$ cat src/rtl/hazard_scoreboard_pkg.sv
// Shared pipeline definitions for the ID-stage hazard scoreboard.
package hazard_scoreboard_pkg;

    localparam int unsigned REG_W              = 5;
    localparam int unsigned BUSY_CNT_W         = 4;
    localparam int unsigned STALL_CNT_W        = 16;
    localparam int unsigned MULDIV_LAT_DEFAULT = 8;

    localparam logic [REG_W-1:0] REG_ZERO = REG_W'(0);

    // One in-flight instruction as seen by the scoreboard
    typedef struct packed {
        logic             valid;
        logic [REG_W-1:0] rd;
        logic             regwrite;
        logic             isload;
    } shadow_entry_t;

    localparam shadow_entry_t SHADOW_BUBBLE = '0;

    // A load in EX whose result the instruction in ID needs right now
    function automatic logic load_use_hit(
        input shadow_entry_t    ex,
        input logic [REG_W-1:0] rs,
        input logic [REG_W-1:0] rt,
        input logic             uses_rs,
        input logic             uses_rt
    );
        logic src_hit;
        src_hit = (uses_rs && (ex.rd == rs)) || (uses_rt && (ex.rd == rt));
        return ex.valid && ex.isload && ex.regwrite && (ex.rd != REG_ZERO) && src_hit;
    endfunction

endpackage

$ cat src/rtl/muldiv_busy_counter.sv
// Tracks how long the HI/LO unit remains busy after a mult/div issues.
module muldiv_busy_counter
    import hazard_scoreboard_pkg::*;
#(
    parameter int unsigned MULDIV_LAT = MULDIV_LAT_DEFAULT  // legal range 2..15
) (
    input  logic clk,
    input  logic reset,
    input  logic load,
    output logic busy
);

    logic [BUSY_CNT_W-1:0] count;

    // Reload on an accepted mult/div, otherwise count down to zero
    always_ff @(posedge clk) begin
        if (reset) begin
            count <= BUSY_CNT_W'(0);
        end else if (load) begin
            count <= BUSY_CNT_W'(MULDIV_LAT);
        end else if (count != BUSY_CNT_W'(0)) begin
            count <= count - BUSY_CNT_W'(1);
        end
    end

    // Busy whenever any latency remains
    always_comb begin
        busy = (count != BUSY_CNT_W'(0));
    end

endmodule

$ cat src/rtl/hazard_scoreboard.sv
// ID-stage hazard scoreboard: load-use and HI/LO interlocks plus branch flush control.
module hazard_scoreboard
    import hazard_scoreboard_pkg::*;
#(
    parameter int unsigned MULDIV_LAT = MULDIV_LAT_DEFAULT
) (
    input  logic                   clk,
    input  logic                   reset,
    input  logic [REG_W-1:0]       ID_Rs,
    input  logic [REG_W-1:0]       ID_Rt,
    input  logic                   ID_UsesRs,
    input  logic                   ID_UsesRt,
    input  logic [REG_W-1:0]       ID_Rd,
    input  logic                   ID_RegWrite,
    input  logic                   ID_MemRead,
    input  logic                   ID_MulDiv,
    input  logic                   ID_ReadsHiLo,
    input  logic                   EX_BranchTaken,
    output logic                   PCWrite,
    output logic                   IF_ID_Write,
    output logic                   IF_ID_Flush,
    output logic                   ID_EX_Flush,
    output logic                   MulDivBusy,
    output logic [STALL_CNT_W-1:0] StallCount
);

    localparam int unsigned EX_IDX       = 0;
    localparam int unsigned MEM_IDX      = 1;
    localparam int unsigned WB_IDX       = 2;
    localparam int unsigned SHADOW_DEPTH = 3;

    shadow_entry_t          shadow [SHADOW_DEPTH];
    shadow_entry_t          ex_next_c;
    logic                   busy_raw;
    logic                   load_use_c;
    logic                   hilo_hazard_c;
    logic                   stall_c;
    logic                   muldiv_accept_c;
    logic [STALL_CNT_W-1:0] stall_count_q;

    muldiv_busy_counter #(
        .MULDIV_LAT (MULDIV_LAT)
    ) u_busy (
        .clk   (clk),
        .reset (reset),
        .load  (muldiv_accept_c),
        .busy  (busy_raw)
    );

    // Hazard detection; reset forces a clean, non-stalling, non-flushing view
    always_comb begin
        MulDivBusy      = 1'b0;
        load_use_c      = 1'b0;
        hilo_hazard_c   = 1'b0;
        stall_c         = 1'b0;
        muldiv_accept_c = 1'b0;
        if (!reset) begin
            MulDivBusy      = busy_raw;
            load_use_c      = load_use_hit(shadow[EX_IDX], ID_Rs, ID_Rt, ID_UsesRs, ID_UsesRt);
            hilo_hazard_c   = busy_raw && (ID_ReadsHiLo || ID_MulDiv);
            stall_c         = (load_use_c || hilo_hazard_c) && !EX_BranchTaken;
            muldiv_accept_c = ID_MulDiv && !stall_c && !EX_BranchTaken;
        end
    end

    // Pipeline control; a taken branch wins over any stall
    always_comb begin
        PCWrite     = 1'b1;
        IF_ID_Write = 1'b1;
        IF_ID_Flush = 1'b0;
        ID_EX_Flush = 1'b0;
        if (!reset) begin
            PCWrite     = !stall_c;
            IF_ID_Write = !stall_c;
            IF_ID_Flush = EX_BranchTaken;
            ID_EX_Flush = stall_c || EX_BranchTaken;
        end
    end

    // Entry that follows the ID instruction into EX, or a bubble
    always_comb begin
        ex_next_c = SHADOW_BUBBLE;
        if (!stall_c && !EX_BranchTaken) begin
            ex_next_c.valid    = 1'b1;
            ex_next_c.rd       = ID_Rd;
            ex_next_c.regwrite = ID_RegWrite;
            ex_next_c.isload   = ID_MemRead;
        end
    end

    // Shadow pipeline advances every cycle
    always_ff @(posedge clk) begin
        if (reset) begin
            shadow[EX_IDX]  <= SHADOW_BUBBLE;
            shadow[MEM_IDX] <= SHADOW_BUBBLE;
            shadow[WB_IDX]  <= SHADOW_BUBBLE;
        end else begin
            shadow[WB_IDX]  <= shadow[MEM_IDX];
            shadow[MEM_IDX] <= shadow[EX_IDX];
            shadow[EX_IDX]  <= ex_next_c;
        end
    end

    // Saturating count of stall cycles
    always_ff @(posedge clk) begin
        if (reset) begin
            stall_count_q <= STALL_CNT_W'(0);
        end else if (stall_c && (stall_count_q != {STALL_CNT_W{1'b1}})) begin
            stall_count_q <= stall_count_q + STALL_CNT_W'(1);
        end
    end

    // Expose the stall counter
    always_comb begin
        StallCount = stall_count_q;
    end

endmodule
$ cat config.mk
export PLATFORM = asap7
export DESIGN_NAME = hazard_scoreboard
export DESIGN_NICKNAME = d
export VERILOG_FILES = /design/src/rtl/hazard_scoreboard_pkg.sv /design/src/rtl/muldiv_busy_counter.sv /design/src/rtl/hazard_scoreboard.sv
export SDC_FILE = /design/constraint.sdc
export NUM_CORES = 1
export LEC_CHECK = 0
export BUFFER_PORTS_ARGS = -buffer_cell BUFx4_ASAP7_75t_R
export CAP_MARGIN = 20
export CORE_MARGIN = 1
export CORE_UTILIZATION = 53
export CORNER = BC
export DETAILED_ROUTE_END_ITERATION = 10
export HOLD_SLACK_MARGIN = 2.0
export PLACE_DENSITY = 0.81
export SLEW_MARGIN = 20
export SYNTH_ARGS = -nofsm -noshare
export SYNTH_HDL_FRONTEND = slang
export SYNTH_SLANG_ARGS = --single-unit
$ cat constraint.sdc
# times in ps, capacitances in fF
create_clock -name clk -period 340 [get_ports clk]
set_input_delay 51 -clock clk [delete_from_list [all_inputs] [get_ports clk]]
set_output_delay 51 -clock clk [all_outputs]
set_load 0.5 [all_outputs]
### Word-level counts from Yosys, hierarchy flattened

Memories as Yosys holds them, arrays and structs flattened.
Cells that the tools add are included.

* equality and inequality tests: 3
* add/sub/neg operators: 2
* reduce and logical (&&, ||, !) cells: 23
* bitwise operators: 3
* muxes and demuxes: 15

Operators with widths (count)
* 8-bit two-way mux: 4
* 16-bit by 1-bit adder with 16-bit output (second input constant): 1
* 16-bit != test (second input constant): 1
* 1-bit logical AND: 12
* 5-bit equality test: 2
* 1-bit two-way mux: 9
* 4-bit two-way mux: 2
* 5-bit nonzero test: 1
* 1-bit logical OR: 4
* 4-bit nonzero test: 1
* 4-bit by 1-bit subtractor with 4-bit output (second input constant): 1
* 1-bit logical NOT: 3
* 1-bit bitwise OR: 3
* 2-bit nonzero test: 1
* 2-bit OR reduction: 1

* memories kept: 1
* RAM bits: 24
* output and inout bits: 21
* logic and storage cells: 50
* bits of input ports: 24
* register bits after elaboration: 20

Memory list
* shadow: words 3, bits a word 8, read ports 2, clocked after Yosys merged registers in 0, wr ports 3, RTL line hazard_scoreboard.sv:32 `shadow_entry_t shadow [SHADOW_DEPTH];`

### Logic depth before layout (Yosys ltp)

Gate-level depths: netlist of run 1.

* depth after elaboration: 11
* mapped depth: 8
* depth with buffers taken out: 7

### By module

Synthesis of run 1 repeated with hierarchy kept, for this count alone.

* cell total of the unflattened synthesis: 168
* area, all modules: 21.418 um^2

By module, submodules not included
* hazard_scoreboard: area each 18.546 um^2, cells an instance 146, seq. area each 6.998 um^2, instances 1
* muldiv_busy_counter: area each 2.872 um^2, cells an instance 22, seq. area each 1.166 um^2, instances 1

### Worst setup path before layout of run 1

OpenSTA, ideal clock, no wires.

* path kind: reg-to-reg
* start: register stall_count_q[4] (netlist: StallCount[4])
* end: register stall_count_q[10] (netlist: StallCount[10])
* library setup time: 15.2 ps
* required time: 324.8 ps
* cell stages (with the launch flop): 9
* data arrival time: 237.9 ps
* path buffers: 1
* path slack: 86.9 ps
* period minus slack after synthesis: 253.1 ps
* cell sequence: DFFHQNx1 > OR5x1 > OR3x2 > OR3x1 > OA211x2 > NAND2x2 > BUFx6f > OR4x2 > AND3x2

* longest elaborated chain between the ends: 2
* elaborated cells between the ends (all ways): 3
* classes of those cells: add/sub: 1; eq/ne: 1; reduce/logical: 1

Ends and longest elaborated chain
* from (decl): RTL line hazard_scoreboard.sv:39 `logic [STALL_CNT_W-1:0] stall_count_q;`
* from (signal assigned): RTL line hazard_scoreboard.sv:109 `stall_count_q <= stall_count_q + STALL_CNT_W'(1);`
* branches (longest 2 deep; another with 16-bit by 1-bit adder with 16-bit output)

Parallel ways; which one is timed is not known.
A chain may end at the register's enable or synchronous reset.

==> flow_metrics.env, run 1 <==
export IMPL_run_status="finished clean"
export IMPL_synth_avg_cell_area_um2=0.135
export IMPL_yosysUniqueCellTypes=32
export IMPL_cts_root_buf="BUFx2"
export IMPL_cp_start_kind="flip-flop"
export IMPL_ys_ff_latch=28
export IMPL_synth_compound_area_share_pct=15.7
export IMPL_ir_drop_v=0.00374
export IMPL_netlist_instances=157
export IMPL_start_util_pct=54.3
export IMPL_die_w_um=8.31
export IMPL_ctsResizeCount=0
export IMPL_core_um2=38.9
export IMPL_grt_pass1_vias=1543
export IMPL_fin_crit_sh_pct=89.5
export IMPL_min_period_ps=304
export IMPL_max_freq_ghz=3.29
export IMPL_drc_errors=0
export IMPL_wl_per_cell_um=1.60
export IMPL_synthesis_area_um2=21.1
export IMPL_gr_total_overflow=0
export IMPL_rsz0062_at_grt="no"
export IMPL_cts_setup_buffers=0
export IMPL_dp_hpwl_um=332
export IMPL_hold_buffers=0
export IMPL_hold_path_class="primary input to flip-flop"
export IMPL_path_delay_family="simple AND/OR/NAND/NOR gates"
export IMPL_pwr_density_cell_nw_per_um2=11800
export IMPL_synth_seq_area_share_pct=38.6
export IMPL_maxSlewViolCount=0
export IMPL_critPathCaptureType="output port"
export IMPL_routed_via_density=6.23
export IMPL_path_max_fanout=11
export IMPL_die_h_um=8.31
export IMPL_grt_max_degree=18
export IMPL_antenna_left=0
export IMPL_p_seq_share_pct=49.1
export IMPL_p_clk_share_pct=17.7
export IMPL_finalSetupTns_ps=0
export IMPL_yosysWarnings=1
export IMPL_routed_via_count=1532
export IMPL_syn_nets=181
export IMPL_synthSimpleGateAreaFrac_pct=31.6
export IMPL_power_frac_comb_pct=33.2
export IMPL_m4_length_um=37
export IMPL_layout_commonest_cell="BUFx4"
export IMPL_synth_xor_area_share_pct=7.59
export IMPL_ctsHtreeMaxLevel=1
export IMPL_setup_violations=0
export IMPL_cpPeakStageDelay_ps=52
export IMPL_wl_m3_um=210
export IMPL_n_antenna_cell=0
export IMPL_p_int_uw=223
export IMPL_path_clk_slew_ps=34
export IMPL_tightest_slew_ps=80.3
export IMPL_n_fill_cell=201
export IMPL_relSlewSlack_pct=74.9
export IMPL_cap_violations=0
export IMPL_cp_slowest_cell="DFFHQNx1"
export IMPL_register_area_um2=8.16
export IMPL_cp_required_ps=289
export IMPL_fin_nets=225
export IMPL_hold_slack_ps=23.7
export IMPL_setup_ws_ps=35.7
export IMPL_first_iter_violations=17
export IMPL_dieArea_um2=69.1
export IMPL_multi_input_area_um2=11.6
export IMPL_cts_buffers=3
export IMPL_synth_comb_area_leader="simple AND/OR/NAND/NOR gates"
export IMPL_crit_type="flip-flop to output port"
export IMPL_ios=45
export IMPL_critPathBufInv=1
export IMPL_cts_sinks=28
export IMPL_synth_adder_area_share_pct=0
export IMPL_portBuffers=44
export IMPL_dp_slack_ps=63.0
export IMPL_clockBufferDepth=2
export IMPL_gp_congestion=0.517
export IMPL_fp_row_count=23
export IMPL_area_growth_pct=27.1
export IMPL_netSwitchingPower_uw=94.6
export IMPL_p_sw_share_pct=29.8
export IMPL_worst_r2r_setup_slack_ps=72
export IMPL_drive_gt1_share_pct=47.5
export IMPL_grt_pass1_wl_um=661
export IMPL_track_usage_pct=7.38
export IMPL_finalHoldViolCount=0
export IMPL_finalClockSkew_ps=3.89
export IMPL_cp_cell_sequence="XOR2x2 > AND4x1 > AND3x1 > OA21x2 > NOR2x1 > OR3x1 > BUFx4"
export IMPL_first_pass_iters=3
export IMPL_layout_common_cells="BUFx4 (44), DFFHQNx1 (28), INVx1 (21)"
export IMPL_wl_um=393
export IMPL_cts_tree="built"
export IMPL_clock_latency_ps=38
export IMPL_drt_m2_wl_um=128
export IMPL_worst_ep_arrival_time_ps=253
export IMPL_p_leak_uw=0.0184
-- synthesized netlist by cell type --
master | count | share of area, %
DFFHQNx1 | 28 | 39
INVx1 | 21 | 4.3
AND3x1 | 15 | 6.2
NOR2x1 | 10 | 4.1
AO21x1 | 7 | 2.9
XOR2x2 | 7 | 5.3
AND2x2 | 6 | 2.5
OA211x2 | 6 | 3.3
OR3x1 | 6 | 2.5
OR3x4 | 6 | 3.7
OR4x2 | 5 | 2.8
AND5x1 | 4 | 2.2
BUFx2 | 4 | 1.4
OA21x2 | 4 | 1.9
AO31x2 | 3 | 3.3
AOI21x1 | 3 | 1.7
NAND2x1 | 3 | 1.2
XNOR2x2 | 3 | 2.3
OAI21x1 | 2 | 1.1
OR4x1 | 2 | 0.97
AND2x6 | 1 | 0.83
AND3x2 | 1 | 0.48
AND4x1 | 1 | 0.48
AND4x2 | 1 | 0.55
AOI22x1 | 1 | 0.69
BUFx6f | 1 | 0.69
NAND2x2 | 1 | 0.69
NOR3x1 | 1 | 0.76
OA222x2 | 1 | 0.83
OR2x4 | 1 | 0.55
OR3x2 | 1 | 0.48
OR5x1 | 1 | 0.55
-- worst paths after layout --
| check | from | endpoint | depth (start not counted) |
|---|---|---|---|
| hold reg to reg | StallCount[15] | StallCount[15] | 1 |
| setup / recovery | shadow[0][2] | PCWrite | 7 |
| hold / removal | ID_Rd[1] | shadow[0][3] | 2 |
| setup reg to reg | StallCount[4] | StallCount[9] | 7 |
-- metrics by stage --
step           instance area [um^2]  util [%]  power, uW  cells
2_1_floorplan                  21.1         -        244    157
3_3_place_gp                   26.5      68.2        265    242
3_5_place_dp                   26.5      68.2        267    242
4_1_cts                        26.9      69.0        319    246
5_1_grt                        26.9      69.0        326    246
6_report                       26.9      69.0        317    246
-- registers in the layout, summed over array words and instances (netlist names) --
register      cells
StallCount       16
shadow            8
u_busy.count      4
-- power groups by stage --
stage / clock network (uW) / logic, uW / registers (uW)
after global routing: 59.9 / 110 / 157
after global placement: 0 / 105 / 160
after detailed placement: 0 / 106 / 161
final: 56.1 / 105 / 156
after CTS: 57.1 / 106 / 156
after floorplan: 0 / 84.7 / 160
-- cell type report --
| class | count | share of cell area [%] |
|---|---|---|
| Clock buffer | 4 | 1.25 |
| Inverter | 21 | 3.42 |
| Multi-Input combinational cell | 103 | 43.2 |
| Sequential cell | 28 | 30.4 |
| Tap cell | 46 | 4.99 |
| Timing Repair Buffer | 44 | 16.7 |
-- cell families (layout without fill, tap and decap cells) --
group	count (synthesis)	after routing
AO/OA/AOI/OAI	27	27
XOR/XNOR	10	10
buffers and inverters	26	69
flip-flops	28	28
AND/OR/NAND/NOR	66	66
-- routing by layer --
metal	share of wire [%]	global-route usage, %	vias to the layer above
M2	33	13.6	797
M1	-	-	633
M6	0	0	0
M4	9.4	3.54	23
M3	53	16.2	79
M5	4.1	2.50	0
M7	0	0	-
(Power assumes the default switching activity.)
==> run 2, diff against run 1 <==
--- a/config.mk
+++ b/config.mk
@@ -8,11 +8,11 @@
 export BUFFER_PORTS_ARGS = -buffer_cell BUFx4_ASAP7_75t_R
 export CAP_MARGIN = 20
 export CORE_MARGIN = 1
-export CORE_UTILIZATION = 53
+export CORE_UTILIZATION = 45
 export CORNER = BC
 export DETAILED_ROUTE_END_ITERATION = 10
 export HOLD_SLACK_MARGIN = 2.0
-export PLACE_DENSITY = 0.81
+export PLACE_DENSITY = 0.71
 export SLEW_MARGIN = 20
 export SYNTH_ARGS = -nofsm -noshare
 export SYNTH_HDL_FRONTEND = slang
==> flow_metrics.env, run 2 (synthesis results as in run 1) <==
export IMPL_run_status="finished clean"
export IMPL_fp_row_count=25
export IMPL_dp_hpwl_um=330
export IMPL_fin_crit_sh_pct=89.3
export IMPL_path_max_fanout=11
export IMPL_path_clk_slew_ps=33
export IMPL_clock_latency_ps=38
export IMPL_finalSetupTns_ps=0
export IMPL_layout_common_cells="BUFx4 (44), DFFHQNx1 (28), INVx1 (21)"
export IMPL_ctsHtreeMaxLevel=1
export IMPL_total_power_uw=309
export IMPL_grt_pass1_vias=1619
export IMPL_m4_length_um=34
export IMPL_area_growth_pct=27.1
export IMPL_worst_ep_arrival_time_ps=253
export IMPL_setup_violations=0
export IMPL_first_pass_iters=2
export IMPL_portBuffers=44
export IMPL_track_usage_pct=6.66
export IMPL_ios=45
export IMPL_relSlewSlack_pct=73.8
export IMPL_drc_errors=0
export IMPL_cap_violations=0
export IMPL_finalHoldViolCount=0
export IMPL_routed_via_density=6.30
export IMPL_fin_nets=225
export IMPL_n_antenna_cell=0
export IMPL_critPathCaptureType="output port"
export IMPL_cts_buffers=3
export IMPL_min_period_ps=304
export IMPL_die_w_um=8.85
export IMPL_wl_per_cell_um=1.60
export IMPL_routed_via_count=1569
export IMPL_ir_drop_v=0.00239
export IMPL_ctsResizeCount=0
export IMPL_antenna_left=0
export IMPL_cts_sinks=28
export IMPL_finalClockSkew_ps=3.76
export IMPL_n_fill_cell=258
export IMPL_tightest_slew_ps=83.9
export IMPL_hold_buffers=0
export IMPL_first_iter_violations=8
export IMPL_maxSlewViolCount=0
export IMPL_wl_m3_um=194
export IMPL_start_util_pct=46.0
export IMPL_cp_start_kind="flip-flop"
export IMPL_drive_gt1_share_pct=47.2
export IMPL_crit_type="flip-flop to output port"
export IMPL_layout_commonest_cell="BUFx4"
export IMPL_clockBufferDepth=2
export IMPL_wl_um=398
export IMPL_gp_congestion=0.519
export IMPL_cts_tree="built"
export IMPL_largest_reg_flops=16
export IMPL_core_um2=45.9
export IMPL_dieArea_um2=78.3
export IMPL_rsz0062_at_grt="no"
export IMPL_gr_total_overflow=0
export IMPL_cts_setup_buffers=0
export IMPL_pwr_density_cell_nw_per_um2=11500
export IMPL_grt_max_degree=18
export IMPL_cts_root_buf="BUFx2"
export IMPL_max_freq_ghz=3.29
export IMPL_die_h_um=8.85
export IMPL_grt_pass1_wl_um=671
export IMPL_drt_m2_wl_um=140
export IMPL_hold_path_class="primary input to flip-flop"
export IMPL_cp_required_ps=289
export IMPL_p_leak_uw=0.0184
## run 2: cell types whose count changed in the layout (fill, tap and decap cells not counted), sizes merged
cell,previous run,this run
BUF,48,47
## run 2: per-stage QoR
step / utilization, % / hold WS (ps) / cells / worst slack [ps] / cell area [um^2]
floorplan: - / 37.2 / 157 / 86.9 / 21.1
global route: 58.5 / 22.9 / 249 / 30.2 / 26.9
CTS: 58.5 / 24.4 / 249 / 37.2 / 26.9
global placement: 58.0 / 38.5 / 246 / 64.7 / 26.6
finish: 58.5 / 24.6 / 249 / 36.3 / 26.9
detailed placement: 58.0 / 39.0 / 246 / 64.0 / 26.6
## run 2: metal layers
metal / vias up / global-route usage (%) / share of wire [%]
M1: 632 / - / -
M2: 815 / 13.0 / 35
M3: 91 / 13.6 / 49
M4: 31 / 2.66 / 8.5
M5: 0 / 3.07 / 6.8
M6: 0 / 0 / 0
M7: - / 0 / 0
## run 2: final cells by class
type / instances / area [um^2] / share of cell area, %
timing repair buffer: 44 / 4.49 / 16.7
clock buffer: 3 / 0.219 / 0.814
tap: 50 / 1.46 / 5.43
inverter: 21 / 0.919 / 3.42
sequential: 28 / 8.16 / 30.4
multi-input combinational: 103 / 11.6 / 43.2
## run 2: path summary, 6_finish.rpt
path | startpoint | to | slack (ps) | cells past startpoint
worst min register to register | StallCount[15] | StallCount[15] | 41 | 1
worst min-delay path | ID_Rd[4] | shadow[0][6] | 25 | 2
worst max-delay path | shadow[0][6] | PCWrite | 36 | 7
worst max register to register | StallCount[4] | StallCount[12] | 72 | 7
## run 2: worst max-delay path, stage by stage (launching register included)
cell	delay [ps]
DFFHQNx1	52
XOR2x2	29
AND4x1	22
AND3x1	21
OA21x2	17
NOR2x1	25
OR3x1	28
BUFx4	20
## run 2: where the power goes
part | leakage (uW) | internal (uW) | switching, uW
logic | 0.0136 | 59.1 | 46.0
clock network | 0.000130 | 12.2 | 35.8
registers | 0.00460 | 144 | 11.5
